Note: the PDK is modified. The flow below ran on ASAP7 with modified .lib files, in which the cells' delays, pin capacitances and power were randomly rescaled. The results are therefore not those of the original ASAP7. The other PDK files (.lef, .gds, wire RC) are unchanged.

--- src/rtl/cnt_pkg.sv ---
// Shared types for the cnt library counters.
package cnt_pkg;

    localparam int unsigned CNT_DW_DEFAULT = 8;

    typedef enum logic {
        MODE_ONESHOT  = 1'b0,
        MODE_PERIODIC = 1'b1
    } cnt_mode_e;

    typedef enum logic {
        ST_IDLE = 1'b0,
        ST_RUN  = 1'b1
    } cnt_dn_state_e;

endpackage : cnt_pkg

--- src/rtl/counter_down_core.sv ---
// Count register with synchronous clear, load and decrement-if-nonzero.
module counter_down_core #(
    parameter int unsigned DW = 8
) (
    input  logic          clk,
    input  logic          rst_n,
    input  logic          clear,
    input  logic          load,
    input  logic [DW-1:0] load_val,
    input  logic          dec,
    output logic [DW-1:0] cnt,
    output logic          zero_c
);

    // Clear wins over load, load over decrement; zero never wraps.
    always_ff @(posedge clk or negedge rst_n) begin
        if (!rst_n) begin
            cnt <= '0;
        end else if (clear) begin
            cnt <= '0;
        end else if (load) begin
            cnt <= load_val;
        end else if (dec && (cnt != '0)) begin
            cnt <= cnt - DW'(1);
        end
    end

    assign zero_c = (cnt == '0);

endmodule : counter_down_core

--- src/rtl/counter_down_reload.sv ---
// Loadable down-counter/timer with one-shot and auto-reload modes.
module counter_down_reload
    import cnt_pkg::*;
#(
    parameter int unsigned DW = CNT_DW_DEFAULT
) (
    input  logic          clk,
    input  logic          rst_n,
    input  logic          load_valid,
    output logic          load_ready,
    input  logic [DW-1:0] load_val,
    input  logic          load_mode,
    input  logic          en,
    input  logic          stop,
    output logic [DW-1:0] cnt,
    output logic          bo,
    output logic          busy,
    output logic          done
);

    cnt_dn_state_e state_q, state_d;
    cnt_mode_e     mode_q, mode_d;
    logic [DW-1:0] reload_q, reload_d;
    logic          done_d;

    logic          core_clear;
    logic          core_load;
    logic [DW-1:0] core_val;
    logic          core_dec;
    logic          zero_c;
    logic          run;
    logic          accept;

    counter_down_core #(
        .DW (DW)
    ) u_core (
        .clk      (clk),
        .rst_n    (rst_n),
        .clear    (core_clear),
        .load     (core_load),
        .load_val (core_val),
        .dec      (core_dec),
        .cnt      (cnt),
        .zero_c   (zero_c)
    );

    always_ff @(posedge clk or negedge rst_n) begin
        if (!rst_n) begin
            state_q  <= ST_IDLE;
            mode_q   <= MODE_ONESHOT;
            reload_q <= '0;
            done     <= 1'b0;
        end else begin
            state_q  <= state_d;
            mode_q   <= mode_d;
            reload_q <= reload_d;
            done     <= done_d;
        end
    end

    // Priority: stop, then accept, then count/reload; a load may land on the borrow cycle.
    always_comb begin
        state_d    = state_q;
        mode_d     = mode_q;
        reload_d   = reload_q;
        done_d     = 1'b0;
        core_clear = 1'b0;
        core_load  = 1'b0;
        core_val   = reload_q;
        core_dec   = 1'b0;

        run        = (state_q == ST_RUN);
        busy       = run;
        bo         = run & en & zero_c & ~stop;
        load_ready = ~stop & (~run | bo);
        accept     = load_valid & load_ready;

        if (stop) begin
            state_d    = ST_IDLE;
            core_clear = 1'b1;
        end else if (accept) begin
            state_d   = ST_RUN;
            mode_d    = cnt_mode_e'(load_mode);
            reload_d  = load_val;
            core_load = 1'b1;
            core_val  = load_val;
        end else if (run && en) begin
            if (zero_c) begin
                if (mode_q == MODE_PERIODIC) begin
                    core_load = 1'b1;
                end else begin
                    state_d = ST_IDLE;
                    done_d  = 1'b1;
                end
            end else begin
                core_dec = 1'b1;
            end
        end
    end

endmodule : counter_down_reload

--- config.mk ---
export PLATFORM = asap7
export DESIGN_NAME = counter_down_reload
export DESIGN_NICKNAME = d
export VERILOG_FILES = /design/src/rtl/cnt_pkg.sv /design/src/rtl/counter_down_core.sv /design/src/rtl/counter_down_reload.sv
export SDC_FILE = /design/constraint.sdc
export NUM_CORES = 1
export LEC_CHECK = 0
export BC_NLDM_LIB_FILES = /design/modified/asap7sc7p5t_AO_RVT_FF_nldm_211120.lib /design/modified/asap7sc7p5t_INVBUF_RVT_FF_nldm_220122.lib /design/modified/asap7sc7p5t_OA_RVT_FF_nldm_211120.lib /design/modified/asap7sc7p5t_SIMPLE_RVT_FF_nldm_211120.lib /design/modified/asap7sc7p5t_SEQ_RVT_FF_nldm_220123.lib
export CAP_MARGIN = 20
export CORE_MARGIN = 1.5
export CORE_UTILIZATION = 61
export CORNER = BC
export DETAILED_ROUTE_END_ITERATION = 6
export DONT_BUFFER_PORTS = 1
export GPL_TIMING_DRIVEN = 0
export HOLD_SLACK_MARGIN = 5.0
export PLACE_DENSITY = 0.79
export SLEW_MARGIN = 20
export SYNTH_ARGS = -nofsm -noshare
export SYNTH_HDL_FRONTEND = slang
export SYNTH_SLANG_ARGS = --single-unit
--- constraint.sdc ---
# times in ps, capacitances in fF
create_clock -name clk -period 260 [get_ports clk]
set_input_delay 13 -clock clk [delete_from_list [all_inputs] [get_ports clk]]
set_output_delay 13 -clock clk [all_outputs]
set_load 10 [all_outputs]
--- asap7_excerpts/config.mk ---
# Excerpt of asap7/config.mk
# A value set with ?= is a default, which the design's own settings replace.
export DONT_USE_CELLS          = *x1p*_ASAP7* *xp*_ASAP7*
export DONT_USE_CELLS          += SDF* ICG*
export IO_PLACER_H             ?= M4
export IO_PLACER_V             ?= M5
export PLACE_DENSITY ?= 0.60
export MIN_ROUTING_LAYER       ?= M2
export MIN_CLK_ROUTING_LAYER   ?= M4
export MAX_ROUTING_LAYER       ?= M7
--- asap7_excerpts/tech.lef ---
# Excerpt of asap7/lef/asap7_tech_1x_201209.lef
LAYER M1
  TYPE ROUTING ;
  DIRECTION VERTICAL ;
  PITCH 0.036 ;
  WIDTH 0.018 ;
END M1
LAYER M2
  TYPE ROUTING ;
  DIRECTION HORIZONTAL ;
  WIDTH 0.018 ;
  PITCH 0.045 0.036 ;
END M2
LAYER M3
  TYPE ROUTING ;
  DIRECTION VERTICAL ;
  PITCH 0.036 ;
  WIDTH 0.018 ;
END M3
LAYER M4
  TYPE ROUTING ;
  DIRECTION HORIZONTAL ;
  PITCH 0.048 ;
  WIDTH 0.024 ;
END M4
LAYER M5
  TYPE ROUTING ;
  DIRECTION VERTICAL ;
  PITCH 0.048 ;
  WIDTH 0.024 ;
END M5
LAYER M6
  TYPE ROUTING ;
  DIRECTION HORIZONTAL ;
  PITCH 0.064 ;
  WIDTH 0.032 ;
END M6
LAYER M7
  TYPE ROUTING ;
  DIRECTION VERTICAL ;
  PITCH 0.064 ;
  WIDTH 0.032 ;
  TYPE ROUTING ;
  DIRECTION VERTICAL ;
END M7
# Excerpt of asap7/lef/asap7sc7p5t_28_R_1x_220121a.lef
SITE asap7sc7p5t
  CLASS CORE ;
  SIZE 0.054 BY 0.270 ;
END asap7sc7p5t
--- asap7_excerpts/setRC.tcl ---
# Excerpt of asap7/setRC.tcl
# Resistance in kohm and capacitance in fF, per um of wire. Final timing uses extracted values instead.
set_layer_rc -layer M2 -resistance 4.62311E-02 -capacitance 1.84542E-01
set_layer_rc -layer M3 -resistance 3.63251E-02 -capacitance 1.53955E-01
set_layer_rc -layer M4 -resistance 2.03083E-02 -capacitance 1.89434E-01
set_layer_rc -layer M5 -resistance 1.93005E-02 -capacitance 1.71593E-01
set_layer_rc -layer M6 -resistance 1.18619E-02 -capacitance 1.76146E-01
set_layer_rc -layer M7 -resistance 1.25311E-02 -capacitance 1.47030E-01
set_wire_rc -signal -resistance 3.23151E-02 -capacitance 1.73323E-01
set_wire_rc -clock -resistance 5.13971E-02 -capacitance 1.44549E-01
--- asap7_excerpts/modified/cells.lib ---
/* modified .lib: these are not the original PDK's values */
/* An excerpt, not the whole library; the values are the modified ones that the flow read. Cells:
   for some kinds of gate, the type with the most total area after synthesis of run 1. It also
   covers part of the worst setup path after layout of run 1. Delay tables are given for some arcs
   of that path, cut to the rows and columns near its slews and loads. The other tables are samples,
   cut to their first index points. Units and nominal conditions, the same in each file, are given
   once. Everything else is left out. */
/* /design/modified/asap7sc7p5t_AO_RVT_FF_nldm_211120.lib (modified) */
library (asap7sc7p5t_AO_RVT_FF_nldm_211120) {
  delay_model : table_lookup;
  capacitive_load_unit (1,ff);
  leakage_power_unit : "1pW";
  time_unit : "1ps";
  voltage_unit : "1V";
  nom_voltage : 0.77;
  lu_table_template (delay_template_7x7_x1) {
    variable_1 : input_net_transition;
    variable_2 : total_output_net_capacitance;
  }
  power_lut_template (power_template_7x7_x1) {
    variable_1 : input_transition_time;
    variable_2 : total_output_net_capacitance;
  }
  cell (AO21x1_ASAP7_75t_R) {
    area : 0.08748;
    leakage_power () {
      value : 124.663;
    }
    pin (Y) {
      direction : output;
      function : "(A1 * A2) + (B)";
      max_capacitance : 46.08;
      internal_power () {
        related_pin : "B";
        when : "(!A1 * !A2)";
        rise_power (power_template_7x7_x1) {
          index_1 ("5, 10");
          index_2 ("0.72, 1.44");
          values ( \
            "0.090931, 0.0952088", \
            "0.0865649, 0.0900849" \
          );
        }
      }
    }
    pin (A1) {
      direction : input;
      capacitance : 0.930012;
      rise_capacitance : 0.930012;
      fall_capacitance : 0.917395;
    }
    pin (A2) {
      direction : input;
      capacitance : 0.951259;
      rise_capacitance : 0.951259;
      fall_capacitance : 0.951002;
    }
    pin (B) {
      direction : input;
      capacitance : 0.951694;
      rise_capacitance : 0.940227;
      fall_capacitance : 0.951694;
    }
  }
  cell (AO31x2_ASAP7_75t_R) {
    area : 0.23328;
    pin (Y) {
      direction : output;
      function : "(A1 * A2 * A3) + (B)";
      max_capacitance : 92.16;
      timing () {
        related_pin : "A3";
        timing_sense : positive_unate;
        timing_type : combinational;
        cell_fall (delay_template_7x7_x1) {
          index_1 ("20, 40, 80");
          index_2 ("2.88, 5.76, 11.52");
          values ( \
            "17.5252, 20.7747, 26.7022", \
            "20.4413, 23.7281, 29.7491", \
            "24.6253, 28.048, 34.1153" \
          );
        }
      }
    }
    pin (A1) {
      direction : input;
      capacitance : 1.85492;
      rise_capacitance : 1.83036;
      fall_capacitance : 1.85492;
    }
    pin (A2) {
      direction : input;
      capacitance : 1.7365;
      rise_capacitance : 1.7365;
      fall_capacitance : 1.73404;
    }
    pin (A3) {
      direction : input;
      capacitance : 1.7214;
      rise_capacitance : 1.7214;
      fall_capacitance : 1.71905;
    }
    pin (B) {
      direction : input;
      capacitance : 1.49396;
      rise_capacitance : 1.49396;
      fall_capacitance : 1.49294;
    }
  }
}
/* /design/modified/asap7sc7p5t_INVBUF_RVT_FF_nldm_220122.lib (modified) */
library (asap7sc7p5t_INVBUF_RVT_FF_nldm_211120) {
  lu_table_template (delay_template_7x7_x1) {
    variable_1 : input_net_transition;
    variable_2 : total_output_net_capacitance;
  }
  cell (BUFx2_ASAP7_75t_R) {
    area : 0.0729;
    leakage_power () {
      value : 81.7599;
    }
    pin (Y) {
      direction : output;
      function : "A";
      max_capacitance : 92.16;
      timing () {
        related_pin : "A";
        timing_sense : positive_unate;
        timing_type : combinational;
        cell_rise (delay_template_7x7_x1) {
          index_1 ("5, 10");
          index_2 ("1.44, 2.88, 5.76");
          values ( \
            "10.6514, 12.571, 15.9749", \
            "11.9312, 13.846, 17.252" \
          );
        }
      }
    }
    pin (A) {
      direction : input;
      capacitance : 0.559731;
      rise_capacitance : 0.559731;
      fall_capacitance : 0.559405;
    }
  }
  cell (INVx1_ASAP7_75t_R) {
    area : 0.04374;
    leakage_power () {
      value : 36.204;
    }
    pin (Y) {
      direction : output;
      function : "!A";
      max_capacitance : 46.08;
      timing () {
        related_pin : "A";
        timing_sense : negative_unate;
        timing_type : combinational;
        cell_rise (delay_template_7x7_x1) {
          index_1 ("5, 10, 20");
          index_2 ("0.72, 1.44");
          values ( \
            "5.3025, 7.31871", \
            "6.81146, 9.03558", \
            "8.94693, 11.9012" \
          );
        }
      }
    }
    pin (A) {
      direction : input;
      capacitance : 0.711065;
      rise_capacitance : 0.711025;
      fall_capacitance : 0.711065;
    }
  }
}
/* /design/modified/asap7sc7p5t_OA_RVT_FF_nldm_211120.lib (modified) */
library (asap7sc7p5t_OA_RVT_FF_nldm_211120) {
  lu_table_template (delay_template_7x7_x1) {
    variable_1 : input_net_transition;
    variable_2 : total_output_net_capacitance;
  }
  power_lut_template (power_template_7x7_x1) {
    variable_1 : input_transition_time;
    variable_2 : total_output_net_capacitance;
  }
  cell (OA21x2_ASAP7_75t_R) {
    area : 0.10206;
    leakage_power () {
      value : 202.452;
    }
    pin (Y) {
      direction : output;
      function : "(A1 * B) + (A2 * B)";
      max_capacitance : 92.16;
      timing () {
        related_pin : "A2";
        timing_sense : positive_unate;
        timing_type : combinational;
        cell_rise (delay_template_7x7_x1) {
          index_1 ("20, 40");
          index_2 ("1.44, 2.88");
          values ( \
            "16.2278, 18.355", \
            "19.3608, 21.5436" \
          );
        }
      }
      internal_power () {
        related_pin : "B";
        when : "(!A1 * A2)";
        rise_power (power_template_7x7_x1) {
          index_1 ("5, 10");
          index_2 ("1.44, 2.88");
          values ( \
            "0.172458, 0.180439", \
            "0.167772, 0.175223" \
          );
        }
      }
    }
    pin (A1) {
      direction : input;
      capacitance : 0.840966;
      rise_capacitance : 0.829763;
      fall_capacitance : 0.840966;
    }
    pin (A2) {
      direction : input;
      capacitance : 0.881946;
      rise_capacitance : 0.881946;
      fall_capacitance : 0.881853;
    }
    pin (B) {
      direction : input;
      capacitance : 0.865397;
      rise_capacitance : 0.865397;
      fall_capacitance : 0.855783;
    }
  }
}
/* /design/modified/asap7sc7p5t_SIMPLE_RVT_FF_nldm_211120.lib (modified) */
library (asap7sc7p5t_SIMPLE_RVT_FF_nldm_250407) {
  lu_table_template (delay_template_7x7) {
    variable_1 : input_net_transition;
    variable_2 : total_output_net_capacitance;
  }
  cell (AND3x1_ASAP7_75t_R) {
    area : 0.08748;
    cell_leakage_power : 70.2857;
    leakage_power () {
      value : 70.2857;
    }
    pin (Y) {
      direction : output;
      function : "(A * B * C)";
      max_capacitance : 46.08;
    }
    pin (A) {
      direction : input;
      capacitance : 0.97345;
      rise_capacitance : 0.972109;
      fall_capacitance : 0.97345;
    }
    pin (B) {
      direction : input;
      capacitance : 0.912546;
      rise_capacitance : 0.912546;
      fall_capacitance : 0.895901;
    }
    pin (C) {
      direction : input;
      capacitance : 0.961671;
      rise_capacitance : 0.961671;
      fall_capacitance : 0.943882;
    }
  }
  cell (AND5x2_ASAP7_75t_R) {
    area : 0.2916;
    pin (Y) {
      direction : output;
      function : "(A * B * C * D * E)";
      max_capacitance : 368.64;
      timing () {
        related_pin : "C";
        timing_sense : positive_unate;
        timing_type : combinational;
        cell_fall (delay_template_7x7) {
          index_1 ("20, 40, 80");
          index_2 ("5.76, 11.52, 23.04");
          values ( \
            "30.6052, 38.0301, 52.2643", \
            "36.9119, 44.3521, 58.5899", \
            "46.0387, 53.6359, 67.9715" \
          );
        }
      }
    }
    pin (A) {
      direction : input;
      capacitance : 1.61908;
      rise_capacitance : 1.61409;
      fall_capacitance : 1.61908;
    }
    pin (B) {
      direction : input;
      capacitance : 1.54751;
      rise_capacitance : 1.54751;
      fall_capacitance : 1.50131;
    }
    pin (C) {
      direction : input;
      capacitance : 1.59488;
      rise_capacitance : 1.59488;
      fall_capacitance : 1.54827;
    }
    pin (D) {
      direction : input;
      capacitance : 1.54526;
      rise_capacitance : 1.54526;
      fall_capacitance : 1.49335;
    }
    pin (E) {
      direction : input;
      capacitance : 1.5278;
      rise_capacitance : 1.5278;
      fall_capacitance : 1.47583;
    }
  }
  cell (NAND2x1_ASAP7_75t_R) {
    area : 0.08748;
    cell_leakage_power : 59.1485;
    leakage_power () {
      value : 59.1485;
    }
    pin (Y) {
      direction : output;
      function : "(!A) + (!B)";
      max_capacitance : 46.08;
      timing () {
        related_pin : "A";
        timing_sense : negative_unate;
        timing_type : combinational;
        cell_rise (delay_template_7x7) {
          index_1 ("20, 40");
          index_2 ("5.76, 11.52, 23.04");
          values ( \
            "26.4519, 41.6977, 72.0438", \
            "33.49, 48.736, 79.0879" \
          );
        }
      }
    }
    pin (A) {
      direction : input;
      capacitance : 1.35951;
      rise_capacitance : 1.35951;
      fall_capacitance : 1.31709;
    }
    pin (B) {
      direction : input;
      capacitance : 1.36149;
      rise_capacitance : 1.35946;
      fall_capacitance : 1.36149;
    }
  }
  cell (NOR2x1_ASAP7_75t_R) {
    area : 0.08748;
    cell_leakage_power : 61.011;
    leakage_power () {
      value : 61.011;
    }
    pin (Y) {
      direction : output;
      function : "(!A * !B)";
      max_capacitance : 46.08;
      timing () {
        related_pin : "A";
        timing_sense : negative_unate;
        timing_type : combinational;
        cell_rise (delay_template_7x7) {
          index_1 ("5, 10, 20");
          index_2 ("0.72, 1.44, 2.88");
          values ( \
            "7.82545, 10.0042, 14.2655", \
            "9.23107, 11.4793, 15.762", \
            "11.042, 13.7225, 18.4812" \
          );
        }
      }
    }
    pin (A) {
      direction : input;
      capacitance : 1.44896;
      rise_capacitance : 1.40016;
      fall_capacitance : 1.44896;
    }
    pin (B) {
      direction : input;
      capacitance : 1.46857;
      rise_capacitance : 1.46857;
      fall_capacitance : 1.46597;
    }
  }
  cell (TIEHIx1_ASAP7_75t_R) {
    area : 0.04374;
    cell_leakage_power : 1.45294;
    leakage_power () {
      value : 1.45294;
    }
    pin (H) {
      direction : output;
      function : "1";
    }
  }
  cell (XNOR2x2_ASAP7_75t_R) {
    area : 0.16038;
    cell_leakage_power : 263.964;
    leakage_power () {
      value : 263.964;
    }
    pin (Y) {
      direction : output;
      function : "(A * B) + (!A * !B)";
      max_capacitance : 92.16;
      timing () {
        related_pin : "A";
        timing_sense : non_unate;
        timing_type : combinational;
        cell_rise (delay_template_7x7) {
          index_1 ("5, 10");
          index_2 ("1.44, 2.88, 5.76");
          values ( \
            "24.0529, 26.6831, 31.4053", \
            "25.3932, 28.0297, 32.747" \
          );
        }
      }
    }
    pin (A) {
      direction : input;
      capacitance : 1.49349;
      rise_capacitance : 1.48465;
      fall_capacitance : 1.49349;
    }
    pin (B) {
      direction : input;
      capacitance : 1.39979;
      rise_capacitance : 1.39979;
      fall_capacitance : 1.26714;
    }
  }
}
/* /design/modified/asap7sc7p5t_SEQ_RVT_FF_nldm_220123.lib (modified) */
library (asap7sc7p5t_SEQ_RVT_FF_nldm_220123) {
  lu_table_template (delay_template_7x7) {
    variable_1 : input_net_transition;
    variable_2 : total_output_net_capacitance;
  }
  power_lut_template (passive_power_template_7x1) {
    variable_1 : input_transition_time;
  }
  cell (DFFASRHQNx1_ASAP7_75t_R) {
    area : 0.37908;
    leakage_power () {
      value : 211.645;
    }
    pin (QN) {
      direction : output;
      function : "IQN";
      max_capacitance : 46.08;
      timing () {
        related_pin : "CLK";
        timing_sense : non_unate;
        timing_type : rising_edge;
        cell_fall (delay_template_7x7) {
          index_1 ("20, 40");
          index_2 ("2.88, 5.76, 11.52");
          values ( \
            "72.5607, 86.2366, 108.293", \
            "78.4361, 92.1231, 114.193" \
          );
        }
      }
    }
    pin (CLK) {
      direction : input;
      capacitance : 0.724539;
      rise_capacitance : 0.724539;
      fall_capacitance : 0.72426;
      internal_power () {
        when : "(!D * !RESETN * !SETN * !QN)";
        rise_power (passive_power_template_7x1) {
          index_1 ("5, 10, 20");
          values ( \
            "0.311085, 0.306584, 0.302224" \
          );
        }
      }
    }
    pin (D) {
      direction : input;
      capacitance : 0.897738;
      rise_capacitance : 0.897738;
      fall_capacitance : 0.893536;
    }
    pin (RESETN) {
      direction : input;
      capacitance : 1.15619;
      rise_capacitance : 1.15619;
      fall_capacitance : 1.15244;
    }
    pin (SETN) {
      direction : input;
      capacitance : 1.67682;
      rise_capacitance : 1.67344;
      fall_capacitance : 1.67682;
    }
    ff (IQN,IQNN) {
      clear : "!SETN";
      clocked_on : "CLK";
      next_state : "!D";
      preset : "!RESETN";
    }
  }
}
(results with the modified .lib)
---- The excerpt's cells in the synthesized netlist of run 1 ----
instances and area
  library cell                   count  area of all instances (sq um)
  DFFASRHQNx1                    19     7.203
  AO21x1                         17     1.487
  OA21x2                         10     1.021
  AND3x1                         11     0.962
  INVx1                          19     0.831
  AND5x2                         2      0.583
  NAND2x1                        6      0.525
  AO31x2                         2      0.467
  BUFx2                          6      0.437
  NOR2x1                         5      0.437
  XNOR2x2                        2      0.321
  TIEHIx1                        1      0.044
  types not in the excerpt (13)  32     3.835
  all cells                      132    18.152

---- Cell delays on the worst setup path of the routed design of run 1 ----
Loads are pin plus wire capacitance. Wire resistance can move a delay away from a plain table lookup.
launch
  path kind ............................... register to register
  clock arrival at the launching flip-flop .. 30.6 ps
arcs
  library cell  timing arc  edge in and out  wire delay to the input (ps)  input transition (ps)  fanout  load capacitance (fF)  arc delay (ps)  output arrival (ps)
  DFFASRHQNx1   CLK -> QN   rise -> fall     0.0                           26.5                   3       3.54                   77.5            108.2
  AND5x2        C -> Y      fall -> fall     0.3                           43.8                   4       6.60                   38.1            146.6
  AO31x2        A3 -> Y     fall -> fall     1.4                           23.8                   7       8.55                   23.5            171.5
  NAND2x1       A -> Y      fall -> rise     1.0                           22.4                   10      11.02                  40.7            213.2
  BUFx3         A -> Y      rise -> rise     1.2                           74.0                   10      12.13                  27.3            241.6
  OA21x2        A2 -> Y     rise -> rise     2.1                           25.7                   1       0.76                   16.1            259.8
  BUFx2         A -> Y      rise -> rise     0.1                           5.8                    1       1.05                   10.3            270.2
at the end point
  arrival time ............................ 270.3 ps
  data required time ...................... 275.0 ps
  setup slack ............................. 4.8 ps

(results with the modified .lib)
==> results.tsv, run 1 <==
metric	value	unit
WP buf/inv	2	
number of global-route vias before repair	1388	
Clk network pwr share	10.1	%
core box area	27.7	sq um
share of cells above drive strength 1	43.4	%
total CTS buffers	3	
Synth warnings	1	
Crit Path Max Fanout	10	
Post-Syn Area	18.2	sq um
Die Wd	8.46	um
endpoints failing hold	0	
Antenna Cells	0	
PD cells	23000	mW/mm^2
wire per inst	1.79	um
crit path cell chain	AND5x2 -> AO31x2 -> NAND2x1 -> BUFx3 -> OA21x2 -> BUFx2	
initial DRC count	28	
largest net degree at the start of global routing	20	
leakage dissipation	13.5	nW
compound-cell area share of the yosys netlist	28.7	%
NetSw	0.301	mW
main combinational cell family by area after synthesis	compound AO/OA/AOI/OAI gates	
area grow syn2layout	29.2	%
Pins Over Slew Limit	0	
Clock Skews	3.20	ps
Rel. slew slack	72.5	%
RR Endpoint	reload_q[7]$_DFF_PN0_	
Reg power frac	27.5	%
clock buffer depth	2	
crit path capture type	register	
final setup violation count	0	
GRT Util Overall	7.02	%
CP Launch Point	u_core.cnt[3]$_DFFE_PN0P_	
#FFs+latches synth	19	
Worst Hold Class	primary input to register	
port bufs	0	
synthesized instance count	132	
post-synthesis async set-or-reset flop share	100	%
first-pass GRT wire length	633	um
sequential cell area	7.20	sq um
post-DP HPWL	276	um
area of the multi-input gates	9.35	sq um
routed vias	1494	
RSZ-0062 raised after global routing	no	
Nets	211	
setup TNS	0	ps
Setup crit start kind	register	
Clk Latency, worst-skew pair	31	ps
clock slew at reported path FFs	27	ps
CP max-delay cell	DFFASRHQNx1	
VDD IR max	0.0165	V
total die area	71.5	sq um
gpl congestion	0.486	
hold_ws	5.83	ps
Setup CP Type	register to register	
register area share after synthesis	39.7	%
drt first pass iters	4	
io pins	26	
Starting Density	65.5	%
CTS sink count	19	
total wire length	418	um
Sw Ratio	55.8	%
CTS tree	done	
Final Util	84.6	%
FP Rows	19	
Worst Reg2Reg Path Length in Cells	6	
Cell variety after synth	25	
grt total ovfl	0	
CP max stage delay	78	ps
Req. time, crit path	275	ps
Levels on crit path	6	
Post-Place Cells	188	
FMAX	3.92	GHz
fin area	23.4	sq um
family with the most delay on the worst path	simple AND/OR/NAND/NOR gates	
status	completed	
vias per cell	6.38	
syn_area_per_cell	0.138	sq um
Die Ht	8.46	um
antenna-violating nets left	0	
reg2reg start	u_core.cnt[3]$_DFFE_PN0P_	
Comb power frac	62.4	%
R2R Setup Slk	5	ps
CP Capture Point	reload_q[7]$_DFF_PN0_	
XOR/XNOR Fraction of Synth Area	1.77	%
crit path time final	255	ps
fill cell count	122	
H-tree depth	1	
Adder-Cell Fraction of Synth Area	0	%
post-synthesis simple-gate area fraction	20.7	%
Max-cap violations	0	
Post-DP Area	20.0	sq um
drt drc	0	
Final period util	98.2	%
final cell count without fillers	234	
dominant synthesized flop cell	DFFASRHQNx1	
Worst Tran Pin Value	88.1	ps
Internal	0.238	mW
root buf cell	BUFx2	
CP arrival	270	ps
==> cells in the mapped netlist (2+ instances only) <==
| cell type | count | share of area (%) |
|---|---|---|
| DFFASRHQNx1 | 19 | 40 |
| INVx1 | 19 | 4.6 |
| AO21x1 | 17 | 8.2 |
| AND3x1 | 11 | 5.3 |
| OA21x2 | 10 | 5.6 |
| AND2x2 | 9 | 4.3 |
| BUFx2 | 6 | 2.4 |
| NAND2x1 | 6 | 2.9 |
| AO221x1 | 5 | 4.0 |
| NOR2x1 | 5 | 2.4 |
| AOI21x1 | 4 | 2.6 |
| OA211x2 | 4 | 2.6 |
| AND5x2 | 2 | 3.2 |
| AO31x2 | 2 | 2.6 |
| OAI22x1 | 2 | 1.6 |
| XNOR2x2 | 2 | 1.8 |
==> sequential cells by signal, summed over array words and instances (netlist names) <==
register    count
done            1
u_core.cnt      8
reload_q        8
busy            1
mode_q          1
==> cell families after synthesis <==
group | count (synthesis)
compound gates | 46
xor+xnor | 2
buf+inv | 28
flops | 19
other cells | 1
simple gates | 36
==> routing by layer <==
layer | wire length, um | part of all wire [%] | track usage, %
M6 | 0 | 0 | 0
M3 | 216 | 52 | 14.8
M4 | 47 | 11 | 2.01
M2 | 132 | 32 | 14.5
M7 | 0 | 0 | 0
M5 | 22 | 5.3 | 2.76
==> repair_timing <==
item	4_1_cts	5_1_grt
setup endpoints to repair	1	1
setup buffers	1	0
hold buffers	40	1
resized for setup	0	1
hold endpoints to repair	37	1
==> cell usage in the layout, fill, tap and decap left out <==
master,n
OA211x2,4
NOR2x1,5
AO31x2,2
BUFx4f,1
BUFx3,2
AOI21x1,4
AND5x2,2
XNOR2x2,2
AND3x1,11
NAND3x1,1
TIEHIx1,19
AO32x1,1
AND2x2,8
AO21x1,17
AND3x4,1
OAI22x1,2
DFFASRHQNx1,19
AO221x2,1
INVx1,20
AO221x1,5
NAND2x1,6
BUFx6f,1
OA21x2,10
AND4x1,1
AND2x4,1
BUFx2,50
==> area by class of cell <==
class,count,share of cell area (%)
multi-input cells,84,39.9
flip-flops and latches,19,30.7
repair buffers,42,13.1
well taps,38,4.73
inverters,19,3.54
tie cells,19,3.54
plain buffers,9,3.36
clock buffers,3,0.933
clock inverters,1,0.187
==> power by group through the flow <==
stage	Clock [mW]	Sequential [mW]	Combinational [mW]
after floorplan	0	0.151	0.289
after global placement	0	0.153	0.307
after detailed placement	0	0.153	0.309
after CTS	0.0538	0.148	0.332
after global routing	0.0566	0.150	0.345
final	0.0542	0.148	0.337
==> how the worst min path moves through the flow <==
stage	start	to	slack, ps	cells past startpoint
detailed placement	rst_n	reload_q[1]$_DFF_PN0_	-11	0
CTS	load_val[4]	reload_q[4]$_DFF_PN0_	5	4
floorplan	rst_n	busy$_DFFE_PN0P_	-11	0
global route	load_val[4]	reload_q[4]$_DFF_PN0_	5	4
finish	load_val[4]	reload_q[4]$_DFF_PN0_	6	4
global placement	rst_n	reload_q[1]$_DFF_PN0_	-11	0
==> stage by stage <==
step / setup slack, ps / total power, mW
after floorplan: 19.0 / 0.440
after global placement: 7.51 / 0.459
after detailed placement: 7.35 / 0.462
after CTS: 7.50 / 0.534
after global routing: 2.02 / 0.551
final: 4.76 / 0.539
==> worst reg2reg max path: cells and delay by family (launching register included) <==
family	cells	stage delay, ps
simple gates	2	80
flops	1	78
compound gates	2	43
buf+inv	2	39
Note: power is estimated with default switching activity, not from simulation.
==> run 2: changes to the inputs <==
CORE_UTILIZATION = 62   (was 61)
GPL_ROUTABILITY_DRIVEN = 0   (was default)
PLACE_DENSITY = 0.8   (was 0.79)
(results with the modified .lib)
==> results.tsv, run 2 (same netlist as run 1, synthesis figures left out) <==
metric	value	unit
first-pass GRT wire length	620	um
NetSw	0.302	mW
Comb power frac	62.8	%
CP max-delay cell	DFFASRHQNx1	
CTS tree	done	
Antenna Cells	0	
grt total ovfl	0	
drt first pass iters	3	
area grow syn2layout	33.1	%
drt drc	0	
VDD IR max	0.0170	V
commonest non-fill, non-tap cell in the layout	BUFx2	
Final Util	88.1	%
CTS sink count	19	
Sw Ratio	55.4	%
Crit path top cell by count	AND5x2	
Starting Density	66.2	%
io pins	26	
GRT Util Overall	6.81	%
Die Ht	8.41	um
port bufs	0	
leakage dissipation	14.2	nW
crit path cell chain	AND5x2 -> AND5x2 -> AO21x1 -> OA21x2 -> AO32x1	
Worst Tran Pin Value	88.1	ps
RSZ-0062 raised after global routing	no	
Die Wd	8.41	um
setup TNS	0	ps
PD cells	22500	mW/mm^2
final setup violation count	0	
Clock Skews	2.71	ps
total CTS buffers	3	
total die area	70.7	sq um
clock slew at reported path FFs	26	ps
Max-cap violations	0	
antenna-violating nets left	0	
total wire length	415	um
CP max stage delay	76	ps
status	completed	
CP arrival	264	ps
top flop regs	reload_q (8), u_core.cnt (8)	
H-tree depth	1	
post-DP HPWL	269	um
wire per inst	1.71	um
routed vias	1539	
Pins Over Slew Limit	0	
FP Rows	19	
Setup crit start kind	register	
vias per cell	6.36	
number of global-route vias before repair	1388	
R2R Setup Slk	9	ps
sequential cell area	7.20	sq um
Clk network pwr share	10.0	%
crit path capture type	register	
root buf cell	BUFx2	
fill cell count	110	
Nets	219	
FMAX	3.99	GHz
Internal	0.243	mW
share of cells above drive strength 1	46.1	%
area of the multi-input gates	9.40	sq um
Crit Path Max Fanout	8	
largest net degree at the start of global routing	20	
Final period util	96.4	%
core box area	27.4	sq um
Rel. slew slack	72.5	%
Clk Latency, worst-skew pair	30	ps
Setup CP Type	register to register	
most frequent cells in the layout	BUFx2, INVx1, DFFASRHQNx1, TIEHIx1, AO21x1	
initial DRC count	22	
clock buffer depth	2	
Req. time, crit path	273	ps
Reg power frac	27.2	%
endpoints failing hold	0	
Worst Hold Class	primary input to register	
crit path time final	251	ps
-- run 2: final cells by class --
class / instances / area share, %
inverters: 19 / 3.44
clock buffers: 3 / 0.905
well taps: 38 / 4.59
flip-flops and latches: 19 / 29.8
repair buffers: 50 / 15.4
multi-input cells: 84 / 38.9
plain buffers: 9 / 3.26
clock inverters: 1 / 0.181
tie cells: 19 / 3.44
-- run 2: power groups by stage --
stage	registers, mW	clock network, mW	logic (mW)
2_1_floorplan	0.151	0	0.289
5_1_grt	0.150	0.0584	0.352
3_3_place_gp	0.153	0	0.307
3_5_place_dp	0.153	0	0.308
6_report	0.148	0.0543	0.342
4_1_cts	0.148	0.0542	0.334
-- run 2: critical path: cells and delay by family, from the launching register on --
family | cells | cell delay (ps)
AO/OA/AOI/OAI | 3 | 63
flip-flops | 1 | 76
AND/OR/NAND/NOR | 2 | 91
-- run 2: per-layer routing --
metal  GRT usage, %  wire length [um]  vias to the layer above  part of all wire (%)
M6                0                 0                        0                     0
M2             15.0               136                      821                    33
M5             2.28                21                        0                   5.1
M3             13.7               206                      122                    50
M1                -                 -                      580                     -
M7                0                 0                        -                     0
M4             2.13                50                       16                    12
-- run 2: worst paths after layout --
| check | startpoint | to | cells after the start |
|---|---|---|---|
| setup / recovery | u_core.cnt[3]$_DFFE_PN0P_ | u_core.cnt[7]$_DFFE_PN0P_ | 5 |
| hold / removal | stop | u_core.cnt[5]$_DFFE_PN0P_ | 4 |
| setup reg to reg | u_core.cnt[3]$_DFFE_PN0P_ | u_core.cnt[7]$_DFFE_PN0P_ | 5 |
| hold reg to reg | reload_q[5]$_DFF_PN0_ | reload_q[5]$_DFF_PN0_ | 1 |
| max in group asynchronous | rst_n | reload_q[0]$_DFF_PN0_ | 5 |
| min in group asynchronous | rst_n | u_core.cnt[0]$_DFFE_PN0P_ | 5 |
-- run 2: stage by stage --
step	setup WS (ps)	instance area, sq um	hold WS [ps]	power (mW)	cells
3_5_place_dp	6.54	20.0	-10.7	0.461	188
5_1_grt	5.83	24.2	7.22	0.559	242
4_1_cts	2.59	23.5	5.13	0.536	236
6_report	9.32	24.2	7.12	0.545	242
3_3_place_gp	6.68	20.0	-10.7	0.459	188
2_1_floorplan	19.0	18.9	-11.0	0.440	150
-- run 2: repair_timing --
action | 4_1_cts | 5_1_grt
endpoints found under the setup margin | 1 | 2
hold buffers | 43 | 1
endpoints found under the hold margin | 37 | 1
gates cloned | 0 | 0
resized for setup | 0 | 2
setup buffers | 1 | 5
==> run 3: changes to the inputs <==
ABC_AREA = 1   (was default)
(results with the modified .lib)
==> results.tsv, run 3 <==
metric	value	unit
worst setup margin	2.59	ps
main combinational cell family by area after synthesis	simple AND/OR/NAND/NOR gates	
largest net degree at the start of global routing	20	
total die area	74.3	sq um
Setup WS pre-CTS	-50.2	ps
Commonest cells post-synth	DFFASRHQNx1, OAI21x1, INVx1	
leakage dissipation	18.3	nW
PD cells	27900	mW/mm^2
RSZ-0062 raised after global routing	no	
syn_area_per_cell	0.148	sq um
number of global-route vias before repair	1421	
crit path capture type	register	
#FFs+latches synth	19	
post-synthesis async set-or-reset flop share	100	%
initial DRC count	27	
XOR/XNOR Fraction of Synth Area	4.91	%
Synth warnings	1	
hold-critical path depth	4	
Post-Syn Area	19.6	sq um
routed vias	1494	
Req. time, crit path	274	ps
total CTS buffers	3	
Starting Density	65.2	%
final setup violation count	0	
most frequent cells in the layout	BUFx2, BUFx3, DFFASRHQNx1, TIEHIx1	
Worst Reg2Reg Path Length in Cells	9	
Rel. slew slack	70.5	%
drt first pass iters	4	
FP Rows	20	
area grow syn2layout	35.0	%
Setup CP Type	register to register	
Clock Skews	2.81	ps
register area share after synthesis	36.8	%
drt drc	0	
Die Ht	8.62	um
GRT Util Overall	7.28	%
grt total ovfl	0	
CTS sink count	19	
post-DP HPWL	265	um
top cells by area, synth	DFFASRHQNx1, OAI21x1, NAND3x1	
top flop regs	reload_q (8), u_core.cnt (8)	
endpoints failing hold	0	
Worst Hold Class	primary input to register	
Cell variety after synth	27	
H-tree depth	1	
Clk Latency, worst-skew pair	31	ps
post-synth top area share	36.8	%
port bufs	0	
share of cells above drive strength 1	47.8	%
Antenna Cells	0	
Worst Tran Pin Value	94.4	ps
post-synthesis simple-gate area fraction	28.3	%
Max-cap violations	0	
Crit Path Max Fanout	10	
Nets	224	
core box area	30.0	sq um
area leader, netlist	DFFASRHQNx1	
vias per cell	6.00	
Pins Over Slew Limit	0	
first-pass GRT wire length	705	um
FMAX	3.88	GHz
most frequent cell after synthesis	DFFASRHQNx1	
Die Wd	8.62	um
CTS tree	done	
clock slew at reported path FFs	27	ps
CP arrival	271	ps
Setup crit start kind	register	
clock buffer depth	2	
crit path time final	257	ps
synthesized instance count	132	
Final period util	99.0	%
total wire length	457	um
Adder-Cell Fraction of Synth Area	0	%
compound-cell area share of the yosys netlist	22.9	%
antenna-violating nets left	0	
VDD IR max	0.0169	V
hold_ws	8.87	ps
root buf cell	BUFx2	
status	completed	
io pins	26	
commonest non-fill, non-tap cell in the layout	BUFx2	
wire per inst	1.84	um
dominant synthesized flop cell	DFFASRHQNx1	
## run 3: cell families (layout without fill, tap and decap cells)
kind of cell / count (synthesis) / count (layout)
AOI/OAI and AO/OA: 36 / 36
and+or+nand+nor: 48 / 48
buffers and inverters: 22 / 81
DFF: 19 / 19
xor gates and xnor gates: 6 / 6
other: 1 / 19
## run 3: worst paths after layout
check	from	to	slack (ps)
setup / recovery	u_core.cnt[3]$_DFFE_PN0P_	u_core.cnt[7]$_DFFE_PN0P_	3
hold / removal	en	reload_q[0]$_DFF_PN0_	9
setup reg to reg	u_core.cnt[3]$_DFFE_PN0P_	u_core.cnt[7]$_DFFE_PN0P_	3
hold reg to reg	reload_q[4]$_DFF_PN0_	u_core.cnt[4]$_DFFE_PN0P_	67
max in group asynchronous	rst_n	u_core.cnt[7]$_DFFE_PN0P_	226
min in group asynchronous	rst_n	mode_q$_DFFE_PN0P_	10
## run 3: critical path, cell delays in order, from the launching register on
cell and delay [ps]:
DFFASRHQNx1 62, BUFx3 16, NAND2x2 11, NOR2x2 22, NAND3x2 24, NOR2x2 33
AOI22x1 26, BUFx12f 17, AOI21x1 10, OAI21x1 11
## run 3: per-stage QoR
stage	utilization, %	setup TNS (ps)	cells	power [mW]	cell area (sq um)
after floorplan	-	-232	150	0.577	20.4
after global placement	71.7	-390	190	0.597	21.5
after detailed placement	71.7	-438	190	0.604	21.5
after CTS	86.1	0	245	0.709	25.9
after global routing	88.0	0	249	0.759	26.4
final	88.0	0	249	0.738	26.4
## run 3: power by group
| part | switching, mW | internal (mW) |
|---|---|---|
| logic | 0.375 | 0.156 |
| registers | 0.0158 | 0.135 |
| clock network | 0.0459 | 0.0100 |
| total | 0.436 | 0.301 |
## run 3: layer usage
metal  GRT usage, %  up-vias  share of wire (%)  wire (um)
M7                0        -                  0          0
M6                0        0                  0          0
M5             2.62        0                4.4         20
M4             2.04       22                 12         54
M3             16.6      120                 55        251
M2             13.9      790                 28        130
M1                -      562                  -          -
## run 3: repair_timing
| item | CTS | global route |
|---|---|---|
| setup endpoints to repair | 16 | 8 |
| hold buffers | 32 | 0 |
| cloned | 0 | 0 |
| setup buffers | 19 | 4 |
| resized for setup | 1 | 3 |
| pin swaps | 2 | 7 |
| hold endpoints to repair | 38 | 0 |
## run 3: final cells by class
class | count | area [sq um]
repair buffers | 55 | 4.46
clock inverters | 1 | 0.0437
well taps | 40 | 1.17
clock buffers | 3 | 0.219
plain buffers | 5 | 0.598
flip-flops and latches | 19 | 7.20
tie cells | 19 | 0.831
inverters | 17 | 0.787
multi-input cells | 90 | 11.1
fillers | 116 | 3.60
